===== src/rtl/ch0re_pkg.sv =====
// rtl/ch0re_pkg.sv - shared types and constants for the ch0re fetch path
package ch0re_pkg;

  localparam logic [31:0] RV_NOP = 32'h00000013;

  typedef struct packed {
    logic [31:0] instr;
    logic [63:0] pc;
    logic        misaligned;
  } fetch_entry_t;

  localparam int FETCH_ENTRY_W = $bits(fetch_entry_t);

endpackage


===== src/rtl/ch0re_fifo_sync.sv =====
// rtl/ch0re_fifo_sync.sv - synchronous FIFO with flush; push and pop may coincide when full
module ch0re_fifo_sync #(
  parameter int WIDTH = 8,
  parameter int DEPTH = 2,
  localparam int AW = $clog2(DEPTH)
) (
  input  logic             clk,
  input  logic             rst_n,
  input  logic             flush,
  input  logic             push,
  input  logic [WIDTH-1:0] wdata,
  input  logic             pop,
  output logic [WIDTH-1:0] rdata,
  output logic             empty,
  output logic [AW:0]      count
);

  logic [WIDTH-1:0] mem [DEPTH];
  logic [AW-1:0]    wr_ptr;
  logic [AW-1:0]    rd_ptr;
  logic             full;
  logic             push_ok;
  logic             pop_ok;

  assign empty   = (count == '0);
  assign full    = (count == DEPTH[AW:0]);
  // A pop frees the head slot this cycle, so a full FIFO can still accept a push.
  assign push_ok = push && (!full || pop);
  assign pop_ok  = pop && !empty;
  assign rdata   = mem[rd_ptr];

  always_ff @(posedge clk) begin
    if (push_ok && !flush) begin
      mem[wr_ptr] <= wdata;
    end
  end

  always_ff @(posedge clk or negedge rst_n) begin
    if (!rst_n) begin
      wr_ptr <= '0;
      rd_ptr <= '0;
      count  <= '0;
    end else if (flush) begin
      wr_ptr <= '0;
      rd_ptr <= '0;
      count  <= '0;
    end else begin
      if (push_ok) begin
        wr_ptr <= wr_ptr + 1'b1;
      end
      if (pop_ok) begin
        rd_ptr <= rd_ptr + 1'b1;
      end
      case ({push_ok, pop_ok})
        2'b10:   count <= count + 1'b1;
        2'b01:   count <= count - 1'b1;
        default: count <= count;
      endcase
    end
  end

endmodule


===== src/rtl/ch0re_ifetch.sv =====
// rtl/ch0re_ifetch.sv - instruction fetch: PC sequencing, imem requests, decode-side buffer
module ch0re_ifetch
  import ch0re_pkg::*;
#(
  parameter int          IMEM_DEPTH      = 2048,
  parameter int          IMEM_ADDR_WIDTH = $clog2(IMEM_DEPTH),
  parameter logic [63:0] RESET_PC        = 64'h0,
  parameter int          FIFO_DEPTH      = 2
) (
  input  logic                       clk,
  input  logic                       rst_n,
  input  logic                       i_redirect,
  input  logic [63:0]                i_redirect_pc,
  output logic                       o_imem_req,
  output logic [IMEM_ADDR_WIDTH-1:0] o_imem_addr,
  input  logic [31:0]                i_imem_rdata,
  output logic                       o_valid,
  input  logic                       i_ready,
  output logic [31:0]                o_instr,
  output logic [63:0]                o_pc,
  output logic                       o_misaligned
);

  localparam int CW = $clog2(FIFO_DEPTH) + 1;
  localparam logic [CW:0] FIFO_DEPTH_W = FIFO_DEPTH[CW:0];

  logic [63:0]  fetch_pc;
  logic [63:0]  inflight_pc;
  logic         inflight;
  logic         halt;
  logic [CW-1:0] fifo_count;
  logic         fifo_empty;
  logic [CW:0]  outstanding;
  logic         pop;
  logic         slot_free;
  logic         pc_misaligned;
  logic         can_issue;
  logic         imem_req;
  logic         mis_push;
  logic         push;
  fetch_entry_t push_entry;
  fetch_entry_t head_entry;

  assign pop           = !fifo_empty && i_ready;
  assign outstanding   = {1'b0, fifo_count} + {{CW{1'b0}}, inflight} - {{CW{1'b0}}, pop};
  assign slot_free     = outstanding < FIFO_DEPTH_W;
  assign pc_misaligned = (fetch_pc[1:0] != 2'b00);

  // Gating with rst_n keeps the request low for the whole reset window.
  assign can_issue = rst_n && !halt && !i_redirect && slot_free;
  assign imem_req  = can_issue && !pc_misaligned;
  assign mis_push  = can_issue && pc_misaligned && !inflight;
  assign push      = !i_redirect && (inflight || mis_push);

  always_comb begin
    push_entry = '0;
    if (inflight) begin
      push_entry.instr = i_imem_rdata;
      push_entry.pc    = inflight_pc;
    end else begin
      push_entry.instr      = RV_NOP;
      push_entry.pc         = fetch_pc;
      push_entry.misaligned = 1'b1;
    end
  end

  always_ff @(posedge clk or negedge rst_n) begin
    if (!rst_n) begin
      fetch_pc    <= RESET_PC;
      inflight_pc <= '0;
      inflight    <= 1'b0;
      halt        <= 1'b0;
    end else if (i_redirect) begin
      fetch_pc <= i_redirect_pc;
      inflight <= 1'b0;
      halt     <= 1'b0;
    end else begin
      inflight <= imem_req;
      if (imem_req) begin
        fetch_pc    <= fetch_pc + 64'd4;
        inflight_pc <= fetch_pc;
      end
      if (mis_push) begin
        halt <= 1'b1;
      end
    end
  end

  ch0re_fifo_sync #(
    .WIDTH (FETCH_ENTRY_W),
    .DEPTH (FIFO_DEPTH)
  ) u_fifo (
    .clk   (clk),
    .rst_n (rst_n),
    .flush (i_redirect),
    .push  (push),
    .wdata (push_entry),
    .pop   (pop),
    .rdata (head_entry),
    .empty (fifo_empty),
    .count (fifo_count)
  );

  assign o_imem_req   = imem_req;
  assign o_imem_addr  = fetch_pc[IMEM_ADDR_WIDTH+1:2];
  assign o_valid      = !fifo_empty;
  assign o_instr      = o_valid ? head_entry.instr : 32'h0;
  assign o_pc         = o_valid ? head_entry.pc : 64'h0;
  assign o_misaligned = o_valid && head_entry.misaligned;

endmodule


===== config.mk =====
export PLATFORM = ihp-sg13g2
export DESIGN_NAME = ch0re_ifetch
export DESIGN_NICKNAME = d
export VERILOG_FILES = /design/src/rtl/ch0re_pkg.sv /design/src/rtl/ch0re_fifo_sync.sv /design/src/rtl/ch0re_ifetch.sv
export SDC_FILE = /design/constraint.sdc
export NUM_CORES = 1
export LEC_CHECK = 0
export BUFFER_PORTS_ARGS = -buffer_cell sg13g2_buf_1
export CORE_MARGIN = 20
export CORE_UTILIZATION = 35
export CTS_CLUSTER_SIZE = 7
export DETAILED_ROUTE_END_ITERATION = 8
export GPL_TIMING_DRIVEN = 0
export PLACE_DENSITY = 0.54
export SETUP_SLACK_MARGIN = 0.05
export SYNTH_ARGS = -nofsm -noshare
export SYNTH_HDL_FRONTEND = slang
export SYNTH_SLANG_ARGS = --single-unit

===== constraint.sdc =====
create_clock -name clk -period 4.73 [get_ports clk]
set_clock_uncertainty 0.15 [all_clocks]
set_input_delay 0.2365 -clock clk [delete_from_list [all_inputs] [get_ports clk]]
set_output_delay 0.2365 -clock clk [all_outputs]
set_load 0.01 [all_outputs]

==> results.md <==
* WL per Instance at 33.1 um
* Antenna-violating nets left at 0
* Fmax at 364 MHz
* Dpl hpwl at approximately 67000 um
* Peak VDD IR at between 0.006 and 0.007 V
* Initial DRT Pass Iterations at 4
* DP Worst Slack at 1.73 ns
* Core Box Area at 84000 um2
* Critical path peak fanout at 8
* Cell count after placement at ~2400
* Gr ovfl total at 0
* Cell area after synthesis at roughly 30000 um2
* Cell accounting for the most synthesized area: dfrbpq_1
* H-tree Lvls at 3
* Gr usage total at 9.75%
* Buffers on Ports at 207
* Worst Path Arrival at between 2 and 3 ns
* Final worst slack at 1.98 ns
* Later-pin clock latency in the skew report at approximately 0.28 ns
* First-pass GRT wire length at ~120000 um
* CP Capture Type: register
* Tot Pwr at 8250 uW
* Clock sink count at between 300 and 400
* Commonest cells in the synthesized netlist: 409 x nand2_1, 328 x dfrbpq_1, 269 x o21ai_1
* Post-CTS Setup Inserts at 0
* Final Setup Violations at 0
* Final wirelength at 84300 um
* Synth Area per Inst at 15.9 um2
* Headroom to the max-slew limit at 73.2%
* Synth top area share at 53.6%
* Die Wd at 333 um
* RSZ-0062 raised after global routing: no
* Reg-to-Reg Start: u_fifo.count[1]
* Die outline area at 111000 um2
* Tap Cells at 0
* I/O pins at 210
* Most frequent cell after synthesis: nand2_1
* N_diodes at 0
* Total CTS buffers at 56
* Reg2Reg Depth at 12
* Via-to-Cell Ratio at 6.01
* Top post-synthesis cells by area: dfrbpq_1 54%, nand2_1 9.9%, o21ai_1 8.1%, a21oi_1 5.5%, nand2b_1 3.4%
* Routability cong. at 0.523
* R2r setup slk at 2.16 ns
* Yosys reg bits at 328
* Seq/Total Area, Yosys at 53.6%
* Hold WC Path Type: in2reg
* Area delta synth->final at 24.9%
* Syn. warnings at 1
* Hold depth at 3
* Setup crit start kind: primary input
* Hold slack at approximately 0.045 ns
* Die height at between 300 and 400 um
* Fin util at 44.6%
* Initial antenna violation count at 0
* Unique masters post-synth at 33
* DRC Markers at 0
* Leak at 3.09 uW
* Core Rows at 76
* FF-to-FF End: inflight_pc[34]
* CTS tree: done
* Pins Over Slew Limit at 0
* Max Cap Viol at 0
* Iter 0 DRT Violations at 901
* Vias at around 15000
* Initial cell density of the core at 35.7%
* Max-fanout violation count at 0
* Hold EP: u_fifo.mem[1][95]
* Pwr dens at 220 nW/um2
* Fin. Hold Viols at 0
* Hold Path Origin: i_imem_rdata[30]
* Largest net degree at the start of global routing at 11
* Non-filler cells, final at ~2500
* CP required at 4.74 ns
* Main flop type after synthesis: dfrbpq_1
* Period utilization at 58.1%
* Cells after Synth at 1887
* Setup CP Type: in2reg
* Clock-pin transition on the worst setup and hold timing paths at about 0.02 ns
* Status: finished clean
* Least-Margin Pin Slew at 0.672 ns
* Fin crit period at ~2.7 ns
* Fraction of layout cells with a size suffix above 1 at 5.34%
* CTS root buf: buf_16
* NumNets Final at around 2600
* Clock tree buffer depth at 3
* Vias in the first global route at 15900
registers in the layout, summed over array words and instances (netlist names):
register / flops
halt: 1
inflight_pc: 64
u_fifo.wr_ptr: 1
u_fifo.count: 2
u_fifo.rd_ptr: 1
inflight: 1
fetch_pc: 64
u_fifo.mem: 194
through the flow:
step,setup TNS [ns],instance area (um2)
finish,0,37500
global route,0,37500
CTS,0,37400
detailed placement,0,34000
global placement,-96.65,32900
floorplan,0,31400
how the worst max path moves through the flow:
stage	from	end	slack (ns)	depth (start not counted)
finish	rst_n	inflight_pc[34]	1.98	15
global route	u_fifo.count[1]	o_instr[18]	1.84	11
CTS	u_fifo.count[0]	o_instr[18]	2.00	11
detailed placement	rst_n	inflight_pc[33]	1.73	15
global placement	rst_n	o_imem_req	-0.48	9
floorplan	fetch_pc[12]	fetch_pc[58]	3.09	11
logic make-up (layout without fill, tap and decap cells):
kind of cell    Yosys count  in the layout  share of synthesized area [%]
compound gates          492            492                           15.2
buf+inv                 217            686                           5.71
xor+xnor                 15             15                          0.726
mux                      47             47                           2.84
flops                   328            328                           53.6
other cells               1            194                         0.0242
simple gates            787            787                           21.9
layout make-up:
class,instances,area [um2]
fillers,5141,46500
flip-flops and latches,328,16100
multi-input cells,1341,12200
repair buffers,411,3470
clock buffers,57,2590
plain buffers,186,1540
tie cells,194,1410
inverters,31,169
clock inverters,1,5.44
power by group:
group	internal [uW]	total, uW	switching (uW)
Clock	1750	2650	899
Combinational	363	869	506
Sequential	4540	4730	192
cells in the final DEF (no fill, tap or decap), types with 7 or more instances in the layout:
cell type,count
a21oi_1,182
dfrbpq_1,328
inv_1,32
nand3_1,47
nor3_1,27
o21ai_1,269
buf_1,471
a22oi_1,34
nand2_1,409
nor2b_1,59
and4_1,11
and2_1,10
nand2b_1,112
mux2_1,47
dlygate4sd3_1,54
xor2_1,7
nor2_1,47
nor4_1,11
tiehi,194
nand4_1,26
buf_2,64
buf_16,57
xnor2_1,8
critical path, cell delays in order:
cell,delay (ns)
buf_1,0.05
buf_1,0.15
buf_1,0.18
buf_1,0.27
nor2b_1,0.20
nand3_1,0.10
a21o_1,0.12
buf_1,0.09
buf_2,0.10
buf_1,0.22
buf_2,0.18
buf_1,0.25
buf_2,0.18
buf_1,0.23
mux2_1,0.19
timing repair:
item	4_1_cts	5_1_grt
hold endpoints to repair	81	0
hold buffers	54	0
resized for setup	0	0
per-layer routing:
| layer | wire, um | vias to the layer above | global-route usage, % |
|---|---|---|---|
| Metal2 | 42500 | 7233 | 23.3 |
| Metal1 | - | 7739 | - |
| Metal3 | 38800 | 353 | 16.2 |
| Metal5 | 0 | - | 0 |
| Metal4 | 2970 | 0 | 0.183 |
No activity file was read; power rests on OpenSTA's default activity.
